## src/rtl/dcache_pkg.sv

```systemverilog
// Shared definitions for the dcache store buffer: geometry, size codes and the entry layout.
package dcache_pkg;
  localparam int SB_DEPTH = 4;
  localparam int SB_PTR_W = 2;
  localparam int BLK_W    = 29;

  localparam logic [1:0] WR_SIZE_B = 2'b00;
  localparam logic [1:0] WR_SIZE_H = 2'b01;
  localparam logic [1:0] WR_SIZE_W = 2'b10;
  localparam logic [1:0] WR_SIZE_D = 2'b11;

  typedef struct packed {
    logic [31:0] addr;
    logic [63:0] data;
    logic [1:0]  size;
  } sb_entry_t;
endpackage

```

## src/rtl/sb_hazard_cmp.sv

```systemverilog
// One hazard comparator: flags a load whose 8B block equals a valid store's block or the block after it.
module sb_hazard_cmp
  import dcache_pkg::*;
(
  input  logic             vld,
  input  logic [BLK_W-1:0] blk,
  input  logic [BLK_W-1:0] ld_blk,
  output logic             hit
);
  logic [BLK_W-1:0] blk_nxt;

  // block+1 wraps at 2^29 and covers a store straddling into the next block
  assign blk_nxt = blk + 1'b1;
  assign hit     = vld & ((ld_blk == blk) | (ld_blk == blk_nxt));
endmodule

```

## src/rtl/dcache_store_buffer.sv

```systemverilog
// In-order store queue feeding the dcache write port; stalls only when full and flags load hazards.
module dcache_store_buffer
  import dcache_pkg::*;
#(
  parameter int DEPTH  = SB_DEPTH,
  parameter int PTR_W  = SB_PTR_W,
  parameter int DATA_W = 64
) (
  input  logic              clk,
  input  logic              reset,
  input  logic              st_valid,
  output logic              st_ready,
  input  logic [31:0]       st_address,
  input  logic [DATA_W-1:0] st_data,
  input  logic [1:0]        st_size,
  output logic              wr_req_valid,
  input  logic              wr_req_ready,
  output logic [31:0]       wr_req_address,
  output logic [DATA_W-1:0] wr_req_data,
  output logic [1:0]        wr_size,
  input  logic [31:0]       ld_check_addr,
  output logic              ld_hazard,
  output logic [PTR_W:0]    count,
  output logic              empty
);
  localparam int               CNT_W    = PTR_W + 1;
  localparam logic [CNT_W-1:0] FULL_CNT = CNT_W'(DEPTH);

  logic [PTR_W-1:0]  head;
  logic [PTR_W-1:0]  tail;
  logic [DEPTH-1:0]  vld;
  logic [31:0]       addr_q [DEPTH];
  logic [DATA_W-1:0] data_q [DEPTH];
  logic [1:0]        size_q [DEPTH];
  logic              push;
  logic              pop;
  logic [DEPTH:0]    hit;
  logic              unused_ld_lsb;

  // No full-bypass: st_ready depends only on the registered count
  assign st_ready     = (count != FULL_CNT);
  assign wr_req_valid = (count != '0);
  assign empty        = (count == '0);
  assign push         = st_valid & st_ready;
  assign pop          = wr_req_valid & wr_req_ready;

  assign wr_req_address = addr_q[head];
  assign wr_req_data    = data_q[head];
  assign wr_size        = size_q[head];

  always_ff @(posedge clk or negedge reset) begin
    if (!reset) begin
      head  <= '0;
      tail  <= '0;
      count <= '0;
      vld   <= '0;
    end else begin
      if (push) begin
        tail      <= tail + 1'b1;
        vld[tail] <= 1'b1;
      end
      if (pop) begin
        head      <= head + 1'b1;
        vld[head] <= 1'b0;
      end
      case ({push, pop})
        2'b10:   count <= count + 1'b1;
        2'b01:   count <= count - 1'b1;
        default: count <= count;
      endcase
    end
  end

  // Payload storage is not reset; entry validity lives in vld
  always_ff @(posedge clk) begin
    if (push) begin
      addr_q[tail] <= st_address;
      data_q[tail] <= st_data;
      size_q[tail] <= st_size;
    end
  end

  for (genvar i = 0; i < DEPTH; i++) begin : g_ent_cmp
    sb_hazard_cmp u_cmp (
      .vld    (vld[i]),
      .blk    (addr_q[i][31:3]),
      .ld_blk (ld_check_addr[31:3]),
      .hit    (hit[i])
    );
  end

  // The store being accepted this cycle is older than the load
  sb_hazard_cmp u_cmp_in (
    .vld    (push),
    .blk    (st_address[31:3]),
    .ld_blk (ld_check_addr[31:3]),
    .hit    (hit[DEPTH])
  );

  assign ld_hazard     = |hit;
  assign unused_ld_lsb = ^ld_check_addr[2:0];
endmodule

```

## config.mk

```make
export PLATFORM = asap7
export DESIGN_NAME = dcache_store_buffer
export DESIGN_NICKNAME = d
export VERILOG_FILES = /design/src/rtl/dcache_pkg.sv /design/src/rtl/sb_hazard_cmp.sv /design/src/rtl/dcache_store_buffer.sv
export SDC_FILE = /design/constraint.sdc
export NUM_CORES = 1
export LEC_CHECK = 0
export ABC_AREA = 0
export BUFFER_PORTS_ARGS = -buffer_cell BUFx2_ASAP7_75t_R
export CAP_MARGIN = 20
export CORE_MARGIN = 2
export CORE_UTILIZATION = 30
export CORNER = BC
export DETAILED_ROUTE_END_ITERATION = 6
export GPL_TIMING_DRIVEN = 0
export PLACE_DENSITY = 0.53
export SETUP_SLACK_MARGIN = 50.0
export SYNTH_ARGS = -nofsm -noshare
export SYNTH_HDL_FRONTEND = slang
export SYNTH_SLANG_ARGS = --single-unit
```

## constraint.sdc

```tcl
# times in ps, capacitances in fF
create_clock -name clk -period 850 [get_ports clk]
set_input_delay 85 -clock clk [delete_from_list [all_inputs] [get_ports clk]]
set_output_delay 85 -clock clk [all_outputs]
set_load 2 [all_outputs]
```

; ---- Word-level counts from Yosys, hierarchy flattened
; Memory sizes are Yosys's and may differ from the RTL's.
; Cells that the tools add are included.
[classes]
eq_ne = 13
addsub = 9
bitwise = 15
n_reduce_logical = 6
magnitude_cmp = 4
mux = 9
[op_table]
columns = op, count
row1 = $eq A29 B29 Y1, 10
row2 = $add A29 B1 Y29 const B, 5
row3 = $mux W4, 2
row4 = $and A1 B1 Y1, 7
row5 = $lt A2 B3 Y1 const B, 2
row6 = $pmux W3 S2, 1
row7 = $or A1 B1 Y1, 5
row8 = $reduce_or A5 Y1, 1
row9 = $add A2 B1 Y2 const B, 2
row10 = $and A4 B4 Y4, 1
row11 = $demux W1 S2, 2
row12 = $ge A2 B1 Y1 const B, 2
row13 = $mux W1, 4
row14 = $not A4 Y4, 1
row15 = $or A4 B4 Y4, 1
row16 = $add A3 B1 Y3 const B, 1
row17 = $logic_not A3 Y1, 1
row18 = $ne A3 B3 Y1 const B, 1
row19 = $reduce_bool A3 Y1, 1
row20 = $sub A3 B1 Y3 const B, 1
row21 = $eq A2 B1 Y1 const B, 1
row22 = $eq A2 B2 Y1 const B, 1
row23 = $logic_and A1 B1 Y1, 2
row24 = $reduce_bool A2 Y1, 1
[totals]
reg_bits = 11
in_bits = 134
elab_cells = 63
ramBits = 392
mem_count = 3
[memory_table]
columns = memory, words, word_bits, read_ports, rd_clocked_by_memory_dff, wr, line
row1 = data_q, 4, 64, 1, 0, 1, dcache_store_buffer.sv:33  ; logic [DATA_W-1:0] data_q [DEPTH];
row2 = addr_q, 4, 32, 5, 0, 1, dcache_store_buffer.sv:32  ; logic [31:0] addr_q [DEPTH];
row3 = size_q, 4, 2, 1, 0, 1, dcache_store_buffer.sv:34  ; logic [1:0] size_q [DEPTH];

; ---- Depth between registers and ports, before layout
; Gate-level depths: netlist of the first run.
[depth]
ltp_word = 8
ltp_mapped = 11
ltp_nobuf = 8

; ---- By module
; From an unflattened synthesis of the first run, not the netlist that was laid out.
[unflattened]
cells_unflattened = 2988
hier_area_um2 = 360.738
[by_module_without_submodules]
columns = mod, cells_each, area_per_inst_um2, seq_area_each_um2, instances
row1 = dcache_store_buffer, 2143, 263.636, 118.477, 1
row2 = sb_hazard_cmp, 169, 19.421, 0.000, 5

; ---- Worst setup path after synthesis of the first run
; OpenSTA, ideal clock, no wires.
[synth_timing]
kind = input to output
startpoint = input port st_address[4]
endpoint = output port ld_hazard
arrival_time_ps = 330.2
path_slack_ps = 434.8
path_stages = 9
path_cell_list = BUFx2 > AND5x2 > AND5x1 > AND5x1 > XOR2x2 > OA211x2 > AND5x1 > OA21x2 > OR4x1
[synth_via]
elab_chain_cells = 5
elab_cells_between_ends = 6
cone_classes = 1 x add/sub / 2 x eq/ne / 2 x bitwise / 1 x reduce/logical
[synth_rtl]
columns = element, line
row1 = from (decl), dcache_store_buffer.sv:13  ; input logic [31:0] st_address,
row2 = $add A29 B1 Y29, sb_hazard_cmp.sv:13  ; assign blk_nxt = blk + 1'b1;
row3 = $eq A29 B29 Y1, sb_hazard_cmp.sv:14  ; assign hit = vld & ((ld_blk == blk) | (ld_blk == blk_nxt));
row4 = $or A1 B1 Y1 (*), sb_hazard_cmp.sv:14
row5 = $and A1 B1 Y1 (*), sb_hazard_cmp.sv:14
row6 = $reduce_or A5 Y1 (*), dcache_store_buffer.sv:100  ; assign ld_hazard = |hit;
row7 = to (decl), dcache_store_buffer.sv:22  ; output logic ld_hazard,
; Every way passes the cells marked *; elsewhere a longest branch is shown, timed or not.

==> reports/metrics.csv, run 1 <==
metric,value,unit
routed vias/inst,7.76,
maxcap violations,0,
CP max FO,10,
global route overflow,0,
CTS tree,built,
Critical Path AT,423,ps
die area,1450,um^2
Slew HR,0.596,
core area,1150,um^2
"Clk Latency, worst-skew pair",78,ps
Final GP Congestion,0.605,
non-filler instance count after layout,3444,
PD cells,13400,nW/um^2
area of the mapped netlist,348,um^2
# fillers,5736,
initial DRC count,479,
Initial Util,0.303,
Rows,125,
vias in the first global route,23400,
area grow syn2layout,9.94,%
area of the multi-input gates,201,um^2
Async SR Flop Fraction,0.0273,
clock buffer depth,3,
Worst Hold Class,in -> async,
clock root cell,BUFx8,
DRT Pass-1 Iters,4,
M2 WL,4.57,mm
ys flop type,DFFHQNx1,
WL/cell,3.24,um
fin crit period,508,ps
fmax,1970,MHz
DRC violations left,0,
Vias,26700,
DIE WIDTH,38.1,um
most frequent cells in the layout,"603 x AO21x1, 427 x BUFx2, 413 x NOR2x1",
setup TNS,0,ps
wire length on M3,5.18,mm
port buffer count,201,
fin crit share,0.598,
cts bufs inserted,24,
Layout Skew,9.05,ps
TritonCTS Sinks,403,
pin count of the biggest net entering global routing,25,
Routed Antenna Nets,0,
global-route wire length before repair,15.5,mm
M4 WL post-DR,965,um
Reg2Reg Depth,9,
H-tree depth,1,
worst vdd ir,0.00327,V
worst endpoint required time,765,ps
Crit Path Category,reg -> out,
Reg area,118,um^2
R2R Setup Slk,550,ps
fraction of layout cells with a size suffix above 1,0.312,
Critical Path End Type,output pin,
syn avg cell area,0.121,um^2
GRT Resource Usage Total,0.0886,
run status,finished clean,
Yosys reg bits,403,
Worst Tran Pin Value,129,ps
height of the die,38.1,um
clock-pin slew on the worst setup and hold paths,15,ps
hold buffer count at CTS,0,
Setup-failing EPs final,0,
"most common cell after layout, fill and taps aside",AO21x1,
Top Ports,239,
Placed Cells,3401,
CTS resizes,0,
register area share after synthesis,0.340,
Synth Warn #,1,
Reg-to-Reg End,addr_q[3][18],
post-synthesis cell type count,36,
CP startpoint kind,register,
Cells after Synth,2877,
"wirelength, routed",11.2,mm
Nets,3248,
setup bufs post-CTS,0,
max-slew violations,0,
# diodes,0,
leak pwr,235,nW
DP Wirelength,8.53,mm
count of final hold-check violations,0,
RSZ-0062 raised after global routing,false,
RR Startpoint,count[0],
==> report_power, final <==
| group | leakage, nW | total [mW] | internal (mW) | switching [mW] |
|---|---|---|---|---|
| clock | 9.92 | 0.602 | 0.315 | 0.287 |
| combinational | 162 | 2.81 | 1.41 | 1.40 |
| sequential | 62.4 | 1.72 | 1.39 | 0.328 |
==> through the flow <==
stage                     worst slack [ps]  hold WS, ps  area, um^2  utilization  total power [mW]
final                                  342         7.18         383        0.334              5.13
after global routing                   330         1.31         383        0.334              5.31
after CTS                              338        0.305         383        0.334              5.16
after detailed placement               397         44.4         373        0.324              4.56
after global placement                 396         44.3         373        0.324              4.56
after floorplan                        435         40.9         349            -              3.94
==> cell usage after synthesis (31+ instances only) <==
library cell	number	share of area
AND2x2	110	0.028
AND3x1	31	0.0078
AND4x1	47	0.014
AND5x1	38	0.013
AO21x1	603	0.15
BUFx2	223	0.047
DFFHQNx1	392	0.33
INVx1	259	0.033
NAND2x1	125	0.031
NOR2x1	413	0.10
OA211x2	117	0.039
OR3x1	56	0.014
OR4x1	73	0.021
OR5x1	32	0.011
XNOR2x2	120	0.055
XOR2x2	97	0.045
==> layout make-up <==
type / instances / share of cell area
Clock buffer: 34 / 0.0238
Sequential cell: 403 / 0.309
Inverter: 259 / 0.0296
Tie cell: 11 / 0.00126
Multi-Input combinational cell: 1981 / 0.526
Tap cell: 313 / 0.0238
Buffer: 233 / 0.0450
Clock inverter: 9 / 0.00335
Timing Repair Buffer: 201 / 0.0383
==> flip-flops by register name (all words and copies together) (netlist names) <==
register,cells
data_q,256
vld,4
count,3
tail,2
addr_q,128
size_q,8
head,2
==> routing by layer <==
metal	global-route usage	up-vias	share of wire
M6	0	0	0
M5	0.0218	0	0.040
M1	-	10100	-
M3	0.177	1435	0.46
M7	0	-	0
M2	0.208	15000	0.41
M4	0.0239	193	0.086
==> worst max-delay path by stage <==
stage                 to  cells past startpoint          start
4_1_cts        ld_hazard                     11   addr_q[0][5]
6_report       ld_hazard                     11   addr_q[0][5]
3_3_place_gp   ld_hazard                     10  st_address[4]
5_1_grt        ld_hazard                     11   addr_q[0][5]
2_1_floorplan  ld_hazard                      9  st_address[4]
3_5_place_dp   ld_hazard                     10  st_address[4]
==> worst max-delay path: stages (launching register included) <==
cell      delay (ps)
DFFHQNx1          52
OR5x1             38
BUFx2             23
OR5x1             38
BUFx2             27
OR4x1             31
OA211x2           29
AND5x1            17
AND5x1            19
OA21x2            18
OR4x1             28
BUFx2             18
==> kinds of logic (layout without fill, tap and decap cells) <==
family	Yosys count	after routing	synth area share
simple gates	974	974	0.261
compound gates	790	790	0.217
buf+inv	492	736	0.0820
flops	403	403	0.340
xor+xnor	217	217	0.0999
other cells	1	11	0.000126
(Power assumes the default switching activity.)
==> run 2, diff against run 1 <==
Settings changed: PLACE_DENSITY 0.53 to 0.55.
Clock period 850 ps to 460 ps, I/O delays scaled along.
==> reports/metrics.csv, run 2 (synthesized netlist as in run 1, its figures left out) <==
metric,value,unit,change
CP max FO,6,,-4
vias in the first global route,24900,,+6.1%
TritonCTS Sinks,403,,unchanged
CTS tree,built,,
Internal Pwr Total,5.97,mW,+91%
height of the die,38.1,um,unchanged
"most common cell after layout, fill and taps aside",BUFx2,,
run status,finished clean,,
H-tree depth,1,,unchanged
leak pwr,251,nW,+6.8%
global route overflow,0,,unchanged
Final GP Congestion,0.615,,+1.6%
Nets,3522,,+8.4%
Top Ports,239,,unchanged
initial DRC count,533,,+11%
DRC violations left,0,,unchanged
Rows,125,,unchanged
Sw Share,0.387,,-0.00526
Vias,27900,,+4.4%
fin crit period,438,ps,
cts bufs inserted,24,,unchanged
P_sw,3.76,mW,+87%
Layout Skew,15.5,ps,+6.42 ps
hold path depth,4,,
Crit Path Category,reg -> out,,
Critical Path End Type,output pin,,
clock group share of total power,0.125,,+0.008
PD cells,24000,nW/um^2,+79%
clock buffer depth,3,,unchanged
area grow syn2layout,16.6,%,
worst endpoint required time,414,ps,-351 ps
worst vdd ir,0.00477,V,+46%
max-slew violations,0,,unchanged
# diodes,0,,unchanged
Slew HR,0.657,,+0.0619
DP Wirelength,8.42,mm,-1.3%
"wirelength, routed",11.2,mm,+0.41%
fin crit share,0.952,,
"Clk Latency, worst-skew pair",84,ps,+6 ps
WL/cell,3.01,um,-7.0%
# fillers,5902,,+2.9%
Largest regs,"data_q (256), addr_q (128), size_q (8)",,
Largest Register,data_q,,
RSZ-0062 raised after global routing,true,,
non-filler instance count after layout,3719,,+8.0%
most frequent cells in the layout,"672 x BUFx2, 603 x AO21x1, 412 x NOR2x1",,
pin count of the biggest net entering global routing,26,,+4.0%
Critical Path AT,392,ps,-31 ps
setup TNS,0,ps,unchanged
Worst Tran Pin Value,110,ps,-19.8 ps
Reg2Reg Depth,8,,-1
maxcap violations,0,,unchanged
routed vias/inst,7.50,,-3.3%
count of final hold-check violations,0,,unchanged
die area,1450,um^2,unchanged
core area,1150,um^2,unchanged
DRT Pass-1 Iters,6,,+2
DIE WIDTH,38.1,um,unchanged
Largest register FFs,256,,unchanged
GRT Resource Usage Total,0.0895,,+0.000860
Routed Antenna Nets,0,,unchanged
fraction of layout cells with a size suffix above 1,0.371,,+0.0585
clock root cell,BUFx8,,
fmax,2280,MHz,
CP startpoint kind,register,,
Worst Hold Class,in -> reg,,
port buffer count,201,,unchanged
Initial Util,0.303,,unchanged
clock-pin slew on the worst setup and hold paths,15,ps,about the same
register share of total power,0.325,,-0.010
Hold Slack,4.88,ps,-2.30 ps
Placed Cells,3401,,unchanged
Combinational Power Share,0.550,,+0.002
Setup-failing EPs final,0,,unchanged
global-route wire length before repair,15.8,mm,+1.6%
## run 2: timing repair
item                                   4_1_cts  5_1_grt
endpoints found under the hold margin      371        0
setup buffers                               15        8
setup endpoints to repair                    1        1
gates resized for setup                     14        5
pin swaps                                    8        1
hold buffers                               251        0
## run 2: critical path, stage by stage (launching register included)
cell	delay [ps]
DFFHQNx2	51
OR5x1	35
BUFx3	19
OR5x1	34
BUFx6f	18
OR4x1	23
XNOR2x2	21
AND5x1	29
AND5x1	32
OA21x2	18
OR4x1	14
BUFx3	15
## run 2: layout make-up
type / count / area (um^2) / share of cell area
plain buffers: 233 / 17.6 / 0.0433
clock buffers: 33 / 10.3 / 0.0253
clock inverters: 11 / 2.17 / 0.00535
inverters: 259 / 11.3 / 0.0279
multi-input cells: 1981 / 201 / 0.496
flip-flops and latches: 403 / 119 / 0.292
well taps: 313 / 9.13 / 0.0225
tie cells: 11 / 0.481 / 0.00118
repair buffers: 475 / 35.0 / 0.0863
## run 2: power by group through the flow
stage / clock network (mW) / registers (mW) / logic [mW]
2_1_floorplan: 0 / 3.14 / 4.14
3_3_place_gp: 0 / 3.22 / 5.19
3_5_place_dp: 0 / 3.22 / 5.20
4_1_cts: 1.23 / 3.16 / 5.35
5_1_grt: 1.27 / 3.20 / 5.60
6_report: 1.22 / 3.16 / 5.35
## run 2: layer usage
| layer | global-route usage | wire length, um | vias up |
|---|---|---|---|
| M6 | 0 | 0 | 0 |
| M7 | 0 | 0 | - |
| M1 | - | - | 10700 |
| M3 | 0.183 | 5310 | 1504 |
| M5 | 0.0164 | 335 | 2 |
| M2 | 0.209 | 4540 | 15500 |
| M4 | 0.0250 | 1020 | 193 |
## run 2: stage by stage
stage	setup WS [ps]	area, um^2	util	total power [mW]
final	22.1	406	0.354	9.73
after global routing	13.3	406	0.354	10.1
after global placement	77.7	373	0.324	8.41
after CTS	20.0	405	0.353	9.75
after floorplan	123	349	-	7.28
after detailed placement	78.5	373	0.324	8.42
## run 2: worst paths after layout
path	startpoint	to	slack, ps
hold reg to reg	data_q[0][19]	data_q[0][19]	45
hold / removal	st_data[40]	data_q[0][40]	5
max in group asynchronous	reset	vld[3]	413
setup reg to reg	count[0]	data_q[0][53]	156
setup / recovery	addr_q[0][4]	ld_hazard	22
min in group asynchronous	reset	count[1]	21
==> run 3, diff against run 2 <==
Settings changed: PLACE_DENSITY 0.55 to 0.6.
==> reports/metrics.csv, run 3 (synthesized netlist as in run 1, its figures left out) <==
metric,value,unit,change
worst endpoint required time,414,ps,about the same
routed vias/inst,7.59,,+1.2%
Reg2Reg Depth,9,,+1
TritonCTS Sinks,403,,unchanged
hold path depth,3,,-1
Layout Skew,6.40,ps,-9.08 ps
M2 WL,4.32,mm,-4.9%
post-layout util,0.347,,-0.00659
initial DRC count,616,,+16%
global route overflow,0,,unchanged
worst vdd ir,0.00586,V,+23%
clock-pin slew on the worst setup and hold paths,15,ps,about the same
Worst Hold Class,in -> reg,,
area of the multi-input gates,201,um^2,unchanged
CP startpoint kind,register,,
GRT Resource Usage Total,0.0870,,-0.00251
DP Wirelength,8.37,mm,-0.56%
M4 WL post-DR,1.23,mm,+21%
port buffer count,201,,unchanged
RR Startpoint,count[0],,
max-slew violations,0,,unchanged
Reg area,119,um^2,about the same
Reg-to-Reg End,addr_q[3][19],,
Vias,27700,,-0.81%
critical path cell sequence,OR5x1 -> BUFx3 -> OR5x1 -> BUFx6f -> OR4x1 -> OA211x2 -> AND5x2 -> AND5x1 -> OA21x2 -> OR4x1 -> BUFx3,,
Rows,125,,unchanged
"wirelength, routed",11.0,mm,-1.9%
DRC violations left,0,,unchanged
Routed Antenna Nets,0,,unchanged
Placed Cells,3401,,unchanged
setup TNS,0,ps,unchanged
"most common cell after layout, fill and taps aside",AO21x1,,
area grow syn2layout,14.4,%,
H-tree depth,1,,unchanged
fraction of layout cells with a size suffix above 1,0.358,,-0.0131
vias in the first global route,24100,,-2.9%
Hold Slack,2.31,ps,-2.57 ps
Setup-failing EPs final,0,,unchanged
Worst path max stage delay,42,ps,-9 ps
Largest Register,data_q,,
most frequent cells in the layout,"603 x AO21x1, 599 x BUFx2, 412 x NOR2x1",,
non-filler instance count after layout,3645,,-2.0%
CTS tree,built,,
Hold Path End,data_q[1][3],,
DIE WIDTH,38.1,um,unchanged
Largest register FFs,256,,unchanged
run status,finished clean,,
leak pwr,247,nW,-1.7%
maxcap violations,0,,unchanged
origin of the worst min-delay path,st_data[3],,
Critical Path End Type,output pin,,
slowest CP cell,DFFHQNx1,,
PD cells,23900,nW/um^2,-0.23%
clock buffer depth,3,,unchanged
clock root cell,BUFx8,,
Critical Path AT,387,ps,-5 ps
count of final hold-check violations,0,,unchanged
global-route wire length before repair,15.3,mm,-2.8%
"CP delay by family, top",simple AND/OR/NAND/NOR gates,,
Buf/Inv on CP,3,,unchanged
"Clk Latency, worst-skew pair",73,ps,-12 ps
# diodes,0,,unchanged
Nets,3450,,-2.0%
Worst Tran Pin Value,117,ps,+6.93 ps
Post-Place Setup Slack,77.1,ps,-1.35 ps
core area,1150,um^2,unchanged
Tot Pwr,9.52,mW,-2.1%
Final GP Congestion,0.621,,+1.0%
cts bufs inserted,24,,unchanged
die area,1450,um^2,unchanged
Highest Signal Layer,M5,,
wire length on M3,5.14,mm,-3.3%
DRT Pass-1 Iters,4,,-2
pin count of the biggest net entering global routing,23,,-12%
Initial Util,0.303,,unchanged
Crit Path Category,reg -> out,,
fmax,2310,MHz,+1.2%
Top Ports,239,,unchanged
Slew HR,0.636,,-0.0217
# fillers,5658,,-4.1%
WL/cell,3.02,um,about the same
DP Area,373,um^2,unchanged
CP max FO,5,,-1
height of the die,38.1,um,unchanged
fin crit period,433,ps,-5.18 ps
Largest regs,"data_q (256), addr_q (128), size_q (8)",,
fin crit share,0.941,,-0.0113
RSZ-0062 raised after global routing,true,,
R2R Setup Slk,159,ps,+4 ps
design area,398,um^2,-1.9%
final setup margin,27.2,ps,+5.18 ps
run 3: what timing repair did:
| item | 4_1_cts | 5_1_grt |
|---|---|---|
| setup endpoints to repair | 1 | 1 |
| endpoints found under the hold margin | 369 | 2 |
| setup buffers | 24 | 5 |
| pin swaps | 9 | 2 |
| hold buffers | 170 | 2 |
| gates resized for setup | 21 | 1 |
| gates cloned | 1 | 0 |
run 3: worst max path at each step:
stage / endpoint / startpoint / cells after the start / slack, ps
2_1_floorplan: ld_hazard / st_address[4] / 9 / 123
3_3_place_gp: ld_hazard / addr_q[0][3] / 11 / 76
3_5_place_dp: ld_hazard / addr_q[0][3] / 11 / 77
4_1_cts: ld_hazard / addr_q[0][4] / 11 / 22
5_1_grt: ld_hazard / addr_q[0][4] / 11 / 19
6_report: ld_hazard / addr_q[0][6] / 11 / 27
run 3: layout make-up:
cell class,instances,share of cell area
buffer,233,0.0442
clock buffer,34,0.0225
clock inverter,8,0.00227
inverter,259,0.0284
multi-input combinational,1981,0.506
sequential,403,0.298
tap,313,0.0229
tie,11,0.00121
timing repair buffer,403,0.0751
run 3: worst reg2reg max path: cells and delay by family, from the launching register on:
| family | cells | stage delay [ps] |
|---|---|---|
| AOI/OAI and AO/OA | 1 | 13 |
| and+or+nand+nor | 4 | 106 |
| buffers and inverters | 4 | 121 |
| DFF | 1 | 49 |
run 3: power by group:
group / switching, mW / internal [mW]
sequential: 0.581 / 2.58
combinational: 2.63 / 2.68
clock: 0.504 / 0.557
total: 3.71 / 5.81
run 3: routing by layer:
metal | track usage | up-vias
M7 | 0 | -
M6 | 0 | 0
M5 | 0.0146 | 0
M4 | 0.0293 | 196
M3 | 0.174 | 1657
M2 | 0.204 | 15300
M1 | - | 10500
